**src/rtl/memory_arbiter.sv**
```systemverilog
// Two-port arbiter (instruction fetch / load-store) that shares one synchronous single-port RAM.
// Define MEMORY_ARBITER_ROUND_ROBIN_EN for round-robin tie-break; default is fixed ls-over-if priority.
module memory_arbiter #(
  parameter int ADDR_WIDTH = 32,
  parameter int DATA_WIDTH = 32
) (
  input  logic                  clk,
  input  logic                  rst_n,
  input  logic                  if_req,
  input  logic [ADDR_WIDTH-1:0] if_a,
  output logic                  if_ack,
  output logic                  if_rvalid,
  output logic [DATA_WIDTH-1:0] if_rdata,
  input  logic                  ls_req,
  input  logic [ADDR_WIDTH-1:0] ls_a,
  input  logic [DATA_WIDTH-1:0] ls_din,
  input  logic                  ls_rw,
  output logic                  ls_ack,
  output logic                  ls_rvalid,
  output logic [DATA_WIDTH-1:0] ls_rdata,
  output logic [ADDR_WIDTH-1:0] ram_a,
  output logic [DATA_WIDTH-1:0] ram_din,
  output logic                  ram_rw,
  input  logic [DATA_WIDTH-1:0] ram_dout,
  output logic                  busy
);

  typedef enum logic [1:0] {IDLE, ISSUE, RESP} state_t;

  state_t                state, state_d;
  logic                  win_ls, win_ls_d;   // winner of the grant in flight
  logic                  rd, rd_d;           // grant in flight is a read
  logic [ADDR_WIDTH-1:0] ram_a_d;
  logic [DATA_WIDTH-1:0] ram_din_d, if_rdata_d, ls_rdata_d;
  logic                  ram_rw_d, if_ack_d, ls_ack_d, if_rvalid_d, ls_rvalid_d;
  logic                  pick_if;
  logic                  grant;

  assign grant = (state == IDLE) && (if_req || ls_req);

`ifdef MEMORY_ARBITER_ROUND_ROBIN_EN
  logic last_ls, last_ls_d;

  // On a tie, fetch wins only if ls held the previous grant
  assign pick_if   = if_req && (!ls_req || last_ls);
  assign last_ls_d = grant ? !pick_if : last_ls;

  always_ff @(posedge clk or negedge rst_n) begin
    if (!rst_n) last_ls <= 1'b1;
    else        last_ls <= last_ls_d;
  end
`else
  assign pick_if = if_req && !ls_req;
`endif

  assign busy = (state != IDLE);

  always_comb begin
    state_d     = state;
    win_ls_d    = win_ls;
    rd_d        = rd;
    ram_a_d     = ram_a;
    ram_din_d   = ram_din;
    ram_rw_d    = 1'b0;
    if_ack_d    = 1'b0;
    ls_ack_d    = 1'b0;
    if_rvalid_d = 1'b0;
    ls_rvalid_d = 1'b0;
    if_rdata_d  = if_rdata;
    ls_rdata_d  = ls_rdata;
    case (state)
      IDLE: begin
        if (grant) begin
          win_ls_d  = !pick_if;
          ram_a_d   = pick_if ? if_a : ls_a;
          ram_din_d = ls_din;
          ram_rw_d  = !pick_if && ls_rw;
          rd_d      = pick_if || !ls_rw;
          if_ack_d  = pick_if;
          ls_ack_d  = !pick_if;
          state_d   = ISSUE;
        end
      end
      ISSUE: state_d = rd ? RESP : IDLE;
      RESP: begin
        if (win_ls) begin
          ls_rdata_d  = ram_dout;
          ls_rvalid_d = 1'b1;
        end else begin
          if_rdata_d  = ram_dout;
          if_rvalid_d = 1'b1;
        end
        state_d = IDLE;
      end
      default: state_d = IDLE;
    endcase
  end

  // Async clear of ram_rw also suppresses a write that has not reached its edge yet
  always_ff @(posedge clk or negedge rst_n) begin
    if (!rst_n) begin
      state     <= IDLE;
      win_ls    <= 1'b0;
      rd        <= 1'b0;
      ram_a     <= '0;
      ram_din   <= '0;
      ram_rw    <= 1'b0;
      if_ack    <= 1'b0;
      ls_ack    <= 1'b0;
      if_rvalid <= 1'b0;
      ls_rvalid <= 1'b0;
      if_rdata  <= '0;
      ls_rdata  <= '0;
    end else begin
      state     <= state_d;
      win_ls    <= win_ls_d;
      rd        <= rd_d;
      ram_a     <= ram_a_d;
      ram_din   <= ram_din_d;
      ram_rw    <= ram_rw_d;
      if_ack    <= if_ack_d;
      ls_ack    <= ls_ack_d;
      if_rvalid <= if_rvalid_d;
      ls_rvalid <= ls_rvalid_d;
      if_rdata  <= if_rdata_d;
      ls_rdata  <= ls_rdata_d;
    end
  end

endmodule
```
**config.mk**
```make
export PLATFORM = ihp-sg13g2
export DESIGN_NAME = memory_arbiter
export DESIGN_NICKNAME = d
export VERILOG_FILES = /design/src/rtl/memory_arbiter.sv
export SDC_FILE = /design/constraint.sdc
export NUM_CORES = 1
export LEC_CHECK = 0
export BUFFER_PORTS_ARGS = -buffer_cell sg13g2_buf_2
export CORE_MARGIN = 22
export CORE_UTILIZATION = 30
export DETAILED_ROUTE_END_ITERATION = 16
export GPL_TIMING_DRIVEN = 0
export REMOVE_ABC_BUFFERS = 1
export SYNTH_ARGS = -nofsm -noshare
export SYNTH_HDL_FRONTEND = slang
export SYNTH_SLANG_ARGS = --single-unit
```
**constraint.sdc**
```tcl
create_clock -name clk -period 1.2 [get_ports clk]
set_input_delay 0.24 -clock clk [delete_from_list [all_inputs] [get_ports clk]]
set_output_delay 0.24 -clock clk [all_outputs]
set_load 0.01 [all_outputs]
```
==> results of run 1 <==
[power by group through the flow]
stage	Sequential [mW]	Clock (mW)	Combinational [mW]
2_1_floorplan	10.4	0	2.29
3_3_place_gp	10.0	0	5.25
3_5_place_dp	10.1	0	5.41
4_1_cts	10.1	5.68	5.48
5_1_grt	10.3	5.91	5.83
6_report	10.1	5.60	5.44
[timing repair]
item | CTS | global route
endpoints found under the hold margin | 0 | 2
resized for setup | 18 | 6
setup buffers | 1 | 1
endpoints found under the setup margin | 75 | 40
pin swaps | 1 | 0
hold buffers | 0 | 1
[through the flow]
| stage | power, mW | setup TNS, ns | area [um2] | util | hold WS [ns] |
|---|---|---|---|---|---|
| 2_1_floorplan | 12.7 | -5.22 | 9800 | - | 0.252 |
| 3_3_place_gp | 15.3 | -148.68 | 12200 | 0.355 | 0.270 |
| 3_5_place_dp | 15.5 | -26.57 | 12600 | 0.366 | 0.277 |
| 4_1_cts | 21.2 | 0 | 14200 | 0.412 | 0.0208 |
| 5_1_grt | 22.0 | 0 | 14200 | 0.414 | 0.0201 |
| 6_report | 21.1 | 0 | 14200 | 0.414 | 0.0632 |
[cell families (layout without fill, tap and decap cells)]
logic type / Yosys count / count (layout)
compound gates: 2 / 2
buf+inv: 23 / 381
flops: 137 / 137
mux: 160 / 160
simple gates: 12 / 12
[registers in the layout (all words and copies together), names as in the netlist]
signal,cells
if_ack,1
if_rdata,32
if_rvalid,1
ls_ack,1
ls_rdata,32
ls_rvalid,1
ram_a,32
ram_din,32
ram_rw,1
rd,1
state,2
win_ls,1
[worst max-delay path: stages (launching register included)]
cell	delay (ns)
sg13g2_dfrbpq_1	0.20
sg13g2_nor2_2	0.08
sg13g2_buf_1	0.12
sg13g2_inv_1	0.04
sg13g2_buf_2	0.09
[area by class of cell]
| class | instances | area (um2) | area share |
|---|---|---|---|
| flip-flops and latches | 137 | 6710 | 0.472 |
| multi-input cells | 174 | 3060 | 0.215 |
| repair buffers | 318 | 2880 | 0.202 |
| clock buffers | 49 | 1500 | 0.106 |
| clock inverters | 9 | 49.0 | 0.00344 |
| inverters | 5 | 32.7 | 0.00230 |
[synthesized netlist by cell type]
cell type / instances
sg13g2_mux2_1: 157
sg13g2_inv_4: 1
sg13g2_nor2_1: 1
sg13g2_nor3_1: 1
sg13g2_and2_1: 3
sg13g2_inv_1: 4
sg13g2_buf_4: 1
sg13g2_mux2_2: 3
sg13g2_dfrbpq_1: 137
sg13g2_nand2_1: 1
sg13g2_buf_8: 8
sg13g2_nor2b_2: 3
sg13g2_nand2_2: 1
sg13g2_a21o_1: 1
sg13g2_a22oi_1: 1
sg13g2_nor2_2: 1
sg13g2_nand2b_2: 1
sg13g2_buf_16: 9
[worst paths after layout]
kind                       slack (ns)          end       start
max                              0.08         busy    state[0]
min                              0.06  ram_din[17]  ls_din[17]
max reg2reg                      0.09   ram_din[0]    state[0]
min reg2reg                      0.29           rd          rd
max in group asynchronous        0.15  ram_din[25]       rst_n
min in group asynchronous        0.31   ram_din[3]       rst_n
[per-layer routing]
metal	vias up	wire length (um)	global-route usage
Metal5	-	0	0
Metal4	0	111	0
Metal3	15	13100	0.114
Metal2	1795	12900	0.146
Metal1	2007	-	-
==> impl_results.md, run 1 <==
* Hold WC Path Type: primary input to flip-flop
* Max-fanout violation count at 1
* Critical path required time at 0.96 ns
* Static power due to leakage at 1390 nW
* Number of warnings reported in the yosys synthesis log at 1
* Avg Vias per Cell at 5.52
* Share of final-layout standard cells stronger than drive strength 1 at 0.494
* Internal Power at 16.4 mW
* Clock-pin transition on the worst setup and hold timing paths at 0.03 ns
* Final worst path period share at 0.935
* Sum of overflow across all layers after global routing at 0
* Setup repair after global routing missed its margin: no
* Worst-path maximum fanout at 4
* Post-synth cell types at 18
* Combinational family with the most area after synthesis: multiplexers
* Number of filler cells placed in the layout at 2017
* Switching share of power at 0.223
* Input/output buffers at 266
* Layout overhead on the synthesized area at 36.7%
* Sequential area share after synthesis at 0.645
* Routed Wire Length at 26.1 mm
* DRC at 0
* Post-synthesis compound-gate area fraction at 0.00226
* Count of maximum capacitance violations at 0
* Measured slew at the worst slew-check pin at 0.266 ns
* Fraction of post-synthesis cell area in the top cell type by area at 0.645
* Final Net Count at 818
* Full die area at 53000 um2
* Category of the worst setup path capture point: primary output
* Clock tree from TritonCTS: built
* Cells after Synth at 334
* Fmax at 0.891 GHz
* Number of DRC markers after the initial detailed-route iteration at 177
* Library cell with the largest summed area after synthesis: sg13g2_dfrbpq_1
* Maximum level of the CTS H-tree at 5
* Count of antenna diodes in the layout at 0
* Clock skew after layout at 0.0160 ns
* Power per Cell Area at 1480 nW/um2
* Wire length per cell at 37.8 um
* Total CTS buffers at 49
* Net switching power at 4.72 mW
* Total track usage at 0.0642
* Number of antenna violations at the first check in global routing at 0
* Placeable core region at 34400 um2
* Half-perimeter wire length after detailed placement at 21.5 mm
* Result of the run: finished with violations
* Crit path kind: flip-flop to primary output
* Crit path setup slack, layout at 0.0775 ns
* Final non-filler cell total at 692
* Highest-count cells in the layout ignoring fill and taps: sg13g2_buf_2, sg13g2_mux2_1, sg13g2_dfrbpq_1
* Peak VDD IR at 0.0149 V
* Via count at 3817
* Number of global-route vias before repair at 4378
* R2r worst-path depth at 8
* Startpoint type of the worst setup path: flip-flop
* Initial DRT Pass Iterations at 4
* Minimum setup slack after placement at -0.581 ns
* Simple logic cell fraction of the synthesized area at 0.0120
* Die Height at 230 um
* Number of setup violations in the final report at 0
* Final hold viol count at 0
* Initial Util at 0.303
* Clock Path Buffers at 3
* Post-layout min period at 1.12 ns
* N_taps at 0
* Top area cells in the synthesized netlist: sg13g2_dfrbpq_1, sg13g2_mux2_1, sg13g2_buf_16
* Violations in the final reports: fanout limit
* Share of power burned in registers at 0.477
* Flip-flop and latch count after synthesis at 137
* Xor/xnor cell area share of the yosys netlist at 0
* Global-route wire length before repair at 36.7 mm
* Die X at 230 um
* Count of standard-cell rows at 49
* Number of max-slew violations in the final report at 0
* Root cell of the clock tree: sg13g2_buf_8
* Fraction of synthesized area in multiplexers at 0.279
* Remaining antenna violation count after routing at 0
* Clock Latency Late Sink at 0.37 ns
* Number of clock sinks seen by CTS at 137
* Clk network pwr share at 0.265
* Cell count of the worst hold path at 2
* Placed cell count at 633
* # IOs at 267
* Total standard cell area after synthesis at 10400 um2
* Combinational cell fraction of total power at 0.258
* Synthesized area per cell at 31.2 um2
* Largest net degree at the start of global routing at 17
* Worst path arrival time at 0.88 ns
* Most common cell after layout, fill and taps aside: sg13g2_buf_2
* Max transition margin at 0.894
* Final weighted congestion in routability-driven placement at 0.611
No activity file was read; power rests on OpenSTA's default activity.
==> inputs of run 2 (changes only) <==
- clock period: 1.2 -> 1.06 ns (I/O delays scaled with it)
==> impl_results.md, run 2 (synthesis results as in run 1) <==
* Result of the run: finished with violations
* Violations in the final reports: fanout limit
* Fin Setup TNS at 0 ns (unchanged)
* Combinational cell fraction of total power at 0.263 (+0.005)
* Setup repair after global routing missed its margin: yes
* Hold WC Path Type: primary input to flip-flop
* Number of max-slew violations in the final report at 0 (unchanged)
* Total track usage at 0.0642 (about the same)
* Number of DRC markers after the initial detailed-route iteration at 155 (-12%)
* Die Height at 230 um (unchanged)
* Finished Cell Area at 14400 um2 (+1.2%)
* Remaining antenna violation count after routing at 0 (unchanged)
* Initial Util at 0.303 (unchanged)
* Total placed instance area at 12600 um2 (unchanged)
* Final Net Count at 825 (+0.86%)
* Startpoint type of the worst setup path: flip-flop
* Switching share of power at 0.223 (-0.000565)
* Placed cell count at 633 (unchanged)
* Wire length per cell at 37.4 um (-0.98%)
* Clock Latency Late Sink at 0.37 ns (about the same)
* Total CTS buffers at 49 (unchanged)
* Static power due to leakage at 1380 nW (-0.25%)
* Worst-path maximum fanout at 4 (unchanged)
* Highest-count cells in the layout ignoring fill and taps: sg13g2_buf_2, sg13g2_mux2_1, sg13g2_dfrbpq_1
* Sequential cell area at 6710 um2 (about the same)
* Fmax at 0.949 GHz
* Routed Wire Length at 26.1 mm (about the same)
* Avg Vias per Cell at 5.51 (-0.12%)
* Half-perimeter wire length after detailed placement at 21.5 mm (unchanged)
* Worst path arrival time at 0.84 ns (-0.04 ns)
* Clk network pwr share at 0.263 (-0.002)
* Post-layout min period at 1.05 ns
* Number of filler cells placed in the layout at 1994 (-1.1%)
* Max transition margin at 0.892 (-0.00160)
* Power per Cell Area at 1670 nW/um2 (+13%)
* Clock skew after layout at 0.0157 ns (-0.000320 ns)
* Share of power burned in registers at 0.473 (-0.004)
* Most common cell after layout, fill and taps aside: sg13g2_buf_2
* Full die area at 53000 um2 (unchanged)
* Maximum level of the CTS H-tree at 5 (unchanged)
* Placeable core region at 34400 um2 (unchanged)
* Worst hold margin at 0.0359 ns (-0.0274 ns)
* Share of final-layout standard cells stronger than drive strength 1 at 0.501 (+0.00650)
* Final hold viol count at 0 (unchanged)
* Global-route wire length before repair at 36.7 mm (+0.16%)
* Root cell of the clock tree: sg13g2_buf_8
* Initial DRT Pass Iterations at 4 (unchanged)
* Internal Power at 18.7 mW (+14%)
* Layout overhead on the synthesized area at 38.2%
* Clock Path Buffers at 3 (unchanged)
* Cell with the largest stage delay on the worst path: sg13g2_dfrbpq_2
* Clock-pin transition on the worst setup and hold timing paths at 0.03 ns (about the same)
* Number of setup violations in the final report at 0 (unchanged)
* DRC at 0 (unchanged)
* Via count at 3851 (+0.89%)
* Largest net degree at the start of global routing at 17 (unchanged)
* CP cell instances: nor2_2 -> buf_2 -> inv_2 -> buf_8
* Crit path kind: flip-flop to primary output
* Number of clock sinks seen by CTS at 137 (unchanged)
* Critical path required time at 0.85 ns (-0.11 ns)
* N_taps at 0 (unchanged)
* Worst path max stage delay at 0.19 ns (about the same)
* Number of global-route vias before repair at 4391 (+0.30%)
* Peak VDD IR at 0.0144 V (-3.4%)
* Worst path top cell family by delay: buffers and inverters
* Category of the worst setup path capture point: primary output
* Final weighted congestion in routability-driven placement at 0.611 (unchanged)
* Count of maximum capacitance violations at 0 (unchanged)
* Measured slew at the worst slew-check pin at 0.270 ns (+0.00402 ns)
* Net switching power at 5.37 mW (+14%)
* Number of antenna violations at the first check in global routing at 0 (unchanged)
* Count of standard-cell rows at 49 (unchanged)
* Clock tree from TritonCTS: built
* Final worst path period share at 0.994
* Die X at 230 um (unchanged)
* Area of the multi-input gates at 3060 um2 (unchanged)
* Sum of overflow across all layers after global routing at 0 (unchanged)
* Max-fanout violation count at 1 (unchanged)
* Input/output buffers at 266 (unchanged)
* Final non-filler cell total at 699 (+1.0%)
* Buf/Inv on CP at 3 (unchanged)
* Count of antenna diodes in the layout at 0 (unchanged)
* # IOs at 267 (unchanged)
run 2: worst reg2reg max path, delay by kind of cell (launching register included):
kind / cells / stage delay (ns)
AND/OR/NAND/NOR: 2 / 0.16
multiplexers: 1 / 0.16
flip-flops: 1 / 0.19
buffers and inverters: 5 / 0.41
run 2: timing repair:
action | CTS | global route
hold endpoints to repair | 1 | 4
setup endpoints to repair | 128 | 36
gates resized for setup | 33 | 4
setup buffers | 5 | 1
gates cloned | 0 | 0
hold buffers | 1 | 4
pin swaps | 1 | 0
run 2: final timing paths:
path,from,to,slack (ns),depth (start not counted)
setup / recovery,state[0],busy,0.006,4
setup reg to reg,state[0],ram_din[0],0.04,8
hold / removal,ls_din[17],ram_din[17],0.04,2
max in group asynchronous,rst_n,ls_rdata[22],0.11,5
hold reg to reg,state[1],state[1],0.29,1
min in group asynchronous,rst_n,ram_din[3],0.29,2
run 2: through the flow:
stage	total power, mW	setup WS (ns)	util
after floorplan	14.3	-0.208	-
after CTS	24.2	-0.00461	0.416
after detailed placement	17.5	-0.693	0.366
after global routing	25.1	-0.0330	0.418
final	24.1	0.00639	0.418
after global placement	17.3	-1.03	0.355
run 2: layout make-up:
type | count | area share
Multi-Input combinational cell | 174 | 0.212
Clock buffer | 49 | 0.104
Timing Repair Buffer | 325 | 0.211
Sequential cell | 137 | 0.466
Inverter | 5 | 0.00239
Clock inverter | 9 | 0.00340
run 2: per-layer routing:
metal | track usage | vias to the layer above | share of wire | wire length [um]
Metal1 | - | 2021 | - | -
Metal2 | 0.146 | 1811 | 0.49 | 12800
Metal3 | 0.114 | 19 | 0.50 | 13200
Metal4 | 0 | 0 | 0.0045 | 118
Metal5 | 0 | - | 0 | 0
run 2: power by group through the flow:
| stage | Sequential (mW) | Combinational (mW) | Clock, mW |
|---|---|---|---|
| 3_5_place_dp | 11.4 | 6.13 | 0 |
| 5_1_grt | 11.6 | 6.77 | 6.69 |
| 6_report | 11.4 | 6.34 | 6.34 |
| 3_3_place_gp | 11.4 | 5.94 | 0 |
| 4_1_cts | 11.4 | 6.39 | 6.43 |
| 2_1_floorplan | 11.8 | 2.59 | 0 |
==> inputs of run 3 (changes only) <==
- GPL_TIMING_DRIVEN: 0 -> unset
- PLACE_DENSITY_LB_ADDON: unset -> 0.12
==> impl_results.md, run 3 (synthesis results as in run 1) <==
* Initial Util at 0.303 (unchanged)
* Finished Cell Area at 14700 um2 (+2.2%)
* Number of filler cells placed in the layout at 2029 (+1.8%)
* Max transition margin at 0.911 (+0.0189)
* Hold WC Path Type: primary input to flip-flop
* Highest-count cells in the layout ignoring fill and taps: sg13g2_buf_2, sg13g2_mux2_1, sg13g2_dfrbpq_1
* Violations in the final reports: fanout limit
* Die X at 230 um (unchanged)
* Crit path kind: flip-flop to primary output
* Final worst path period share at 0.957 (-0.0373)
* Share of power burned in registers at 0.470 (-0.003)
* Die Height at 230 um (unchanged)
* Layout overhead on the synthesized area at 41.3%
* Category of the worst setup path capture point: primary output
* Fmax at 0.986 GHz (+3.9%)
* Number of max-slew violations in the final report at 0 (unchanged)
* # IOs at 267 (unchanged)
* Count of antenna diodes in the layout at 0 (unchanged)
* Count of standard-cell rows at 49 (unchanged)
* Final weighted congestion in routability-driven placement at 0.606 (-0.87%)
* Number of DRC markers after the initial detailed-route iteration at 107 (-31%)
* Combinational cell fraction of total power at 0.268 (+0.005)
* N_taps at 0 (unchanged)
* Clock Latency Late Sink at 0.37 ns (about the same)
* DRC at 0 (unchanged)
* Total CTS buffers at 49 (unchanged)
* Root cell of the clock tree: sg13g2_buf_8
* Number of antenna violations at the first check in global routing at 0 (unchanged)
* Final non-filler cell total at 704 (+0.72%)
* Worst hold margin at 0.0340 ns (-0.00189 ns)
* Share of final-layout standard cells stronger than drive strength 1 at 0.524 (+0.0234)
* Power per Cell Area at 1650 nW/um2 (-1.6%)
* Number of global-route vias before repair at 4609 (+5.0%)
* Worst path arrival time at 0.80 ns (-0.04 ns)
* Global-route wire length before repair at 35.8 mm (-2.4%)
* Switching share of power at 0.216 (-0.00654)
* Most common cell after layout, fill and taps aside: sg13g2_buf_2
* Maximum level of the CTS H-tree at 5 (unchanged)
* Input/output buffers at 266 (unchanged)
* Max-fanout violation count at 1 (unchanged)
* Setup repair after global routing missed its margin: yes
* Number of setup violations in the final report at 0 (unchanged)
* Clock skew after layout at 0.00820 ns (-0.00751 ns)
* Half-perimeter wire length after detailed placement at 20.6 mm (-4.2%)
* Initial DRT Pass Iterations at 4 (unchanged)
* Clock tree from TritonCTS: built
* Count of maximum capacitance violations at 0 (unchanged)
* Setup slack of the worst register-to-register path at 0.10 ns (+0.06 ns)
* Number of clock sinks seen by CTS at 137 (unchanged)
* Measured slew at the worst slew-check pin at 0.223 ns (-0.0474 ns)
* Total placed instance area at 13100 um2 (+4.3%)
* Largest net degree at the start of global routing at 17 (unchanged)
* Remaining antenna violation count after routing at 0 (unchanged)
* Critical path required time at 0.85 ns (about the same)
* Static power due to leakage at 1360 nW (-1.6%)
* Via count at 3835 (-0.42%)
* Avg Vias per Cell at 5.45 (-1.1%)
* Clk network pwr share at 0.261 (-0.002)
* Startpoint type of the worst setup path: flip-flop
* Final hold viol count at 0 (unchanged)
* Wire length per cell at 35.8 um (-4.2%)
* Routed Wire Length at 25.2 mm (-3.5%)
* Post-layout min period at 1.01 ns (-0.0395 ns)
* Placeable core region at 34400 um2 (unchanged)
* Placed cell count at 643 (+1.6%)
* Final Net Count at 830 (+0.61%)
* Peak VDD IR at 0.0170 V (+18%)
* Internal Power at 19.0 mW (+1.4%)
* Net switching power at 5.24 mW (-2.4%)
* Worst-path maximum fanout at 5 (+1)
* Total track usage at 0.0627 (-0.00154)
* Clock-pin transition on the worst setup and hold timing paths at 0.02 ns (about the same)
* Sum of overflow across all layers after global routing at 0 (unchanged)
* Clock Path Buffers at 3 (unchanged)
* Full die area at 53000 um2 (unchanged)
* Result of the run: finished with violations
## run 3: power groups by stage
stage / sequential [mW] / combinational [mW] / clock (mW)
6_report: 11.4 / 6.50 / 6.33
5_1_grt: 11.6 / 7.00 / 6.69
4_1_cts: 11.4 / 6.62 / 6.43
3_5_place_dp: 11.4 / 6.63 / 0
3_3_place_gp: 11.5 / 6.59 / 0
2_1_floorplan: 11.8 / 2.59 / 0
## run 3: what timing repair did
action                     in CTS  in global routing
pin swaps                       0                  1
cloned                          0                  0
setup endpoints to repair       1                  1
hold buffers                    1                  0
hold endpoints to repair        2                  0
resized for setup               0                  2
setup buffers                   0                  3
## run 3: final timing paths
check,cells after the start,endpoint,from
max,3,busy,state[0]
min,2,ram_din[0],ls_din[0]
max reg2reg,6,if_rdata[1],state[0]
min reg2reg,1,state[1],state[1]
max in group asynchronous,4,ram_a[15],rst_n
min in group asynchronous,1,ram_a[4],rst_n
## run 3: worst max-delay path, stage by stage, from the launching register on
cell and delay, ns:
sg13g2_dfrbpq_2 0.19, sg13g2_nor2_2 0.11, sg13g2_inv_1 0.05, sg13g2_buf_2 0.09
## run 3: per-layer routing
metal,routed length (um),part of all wire,track usage,vias to the layer above
Metal5,0,0,0,-
Metal4,91,0.0036,0,0
Metal3,13500,0.54,0.120,8
Metal2,11600,0.46,0.131,1789
Metal1,-,-,-,2038
## run 3: per-stage QoR
step / TNS (ns) / worst slack (ns) / power, mW / util
after floorplan: -13.46 / -0.208 / 14.3 / -
after global placement: 0 / 0.0168 / 18.0 / 0.382
after detailed placement: -0.00214 / -0.00214 / 18.1 / 0.382
after CTS: 0 / 0.00305 / 24.5 / 0.427
after global routing: -0.0275 / -0.0275 / 25.3 / 0.428
final: 0 / 0.0459 / 24.2 / 0.428
## run 3: area by class of cell
type / instances / area, um2 / area share
clock inverters: 9 / 49.0 / 0.00333
multi-input cells: 174 / 3060 / 0.208
flip-flops and latches: 137 / 6720 / 0.456
repair buffers: 330 / 3360 / 0.228
inverters: 5 / 32.7 / 0.00222
clock buffers: 49 / 1500 / 0.102
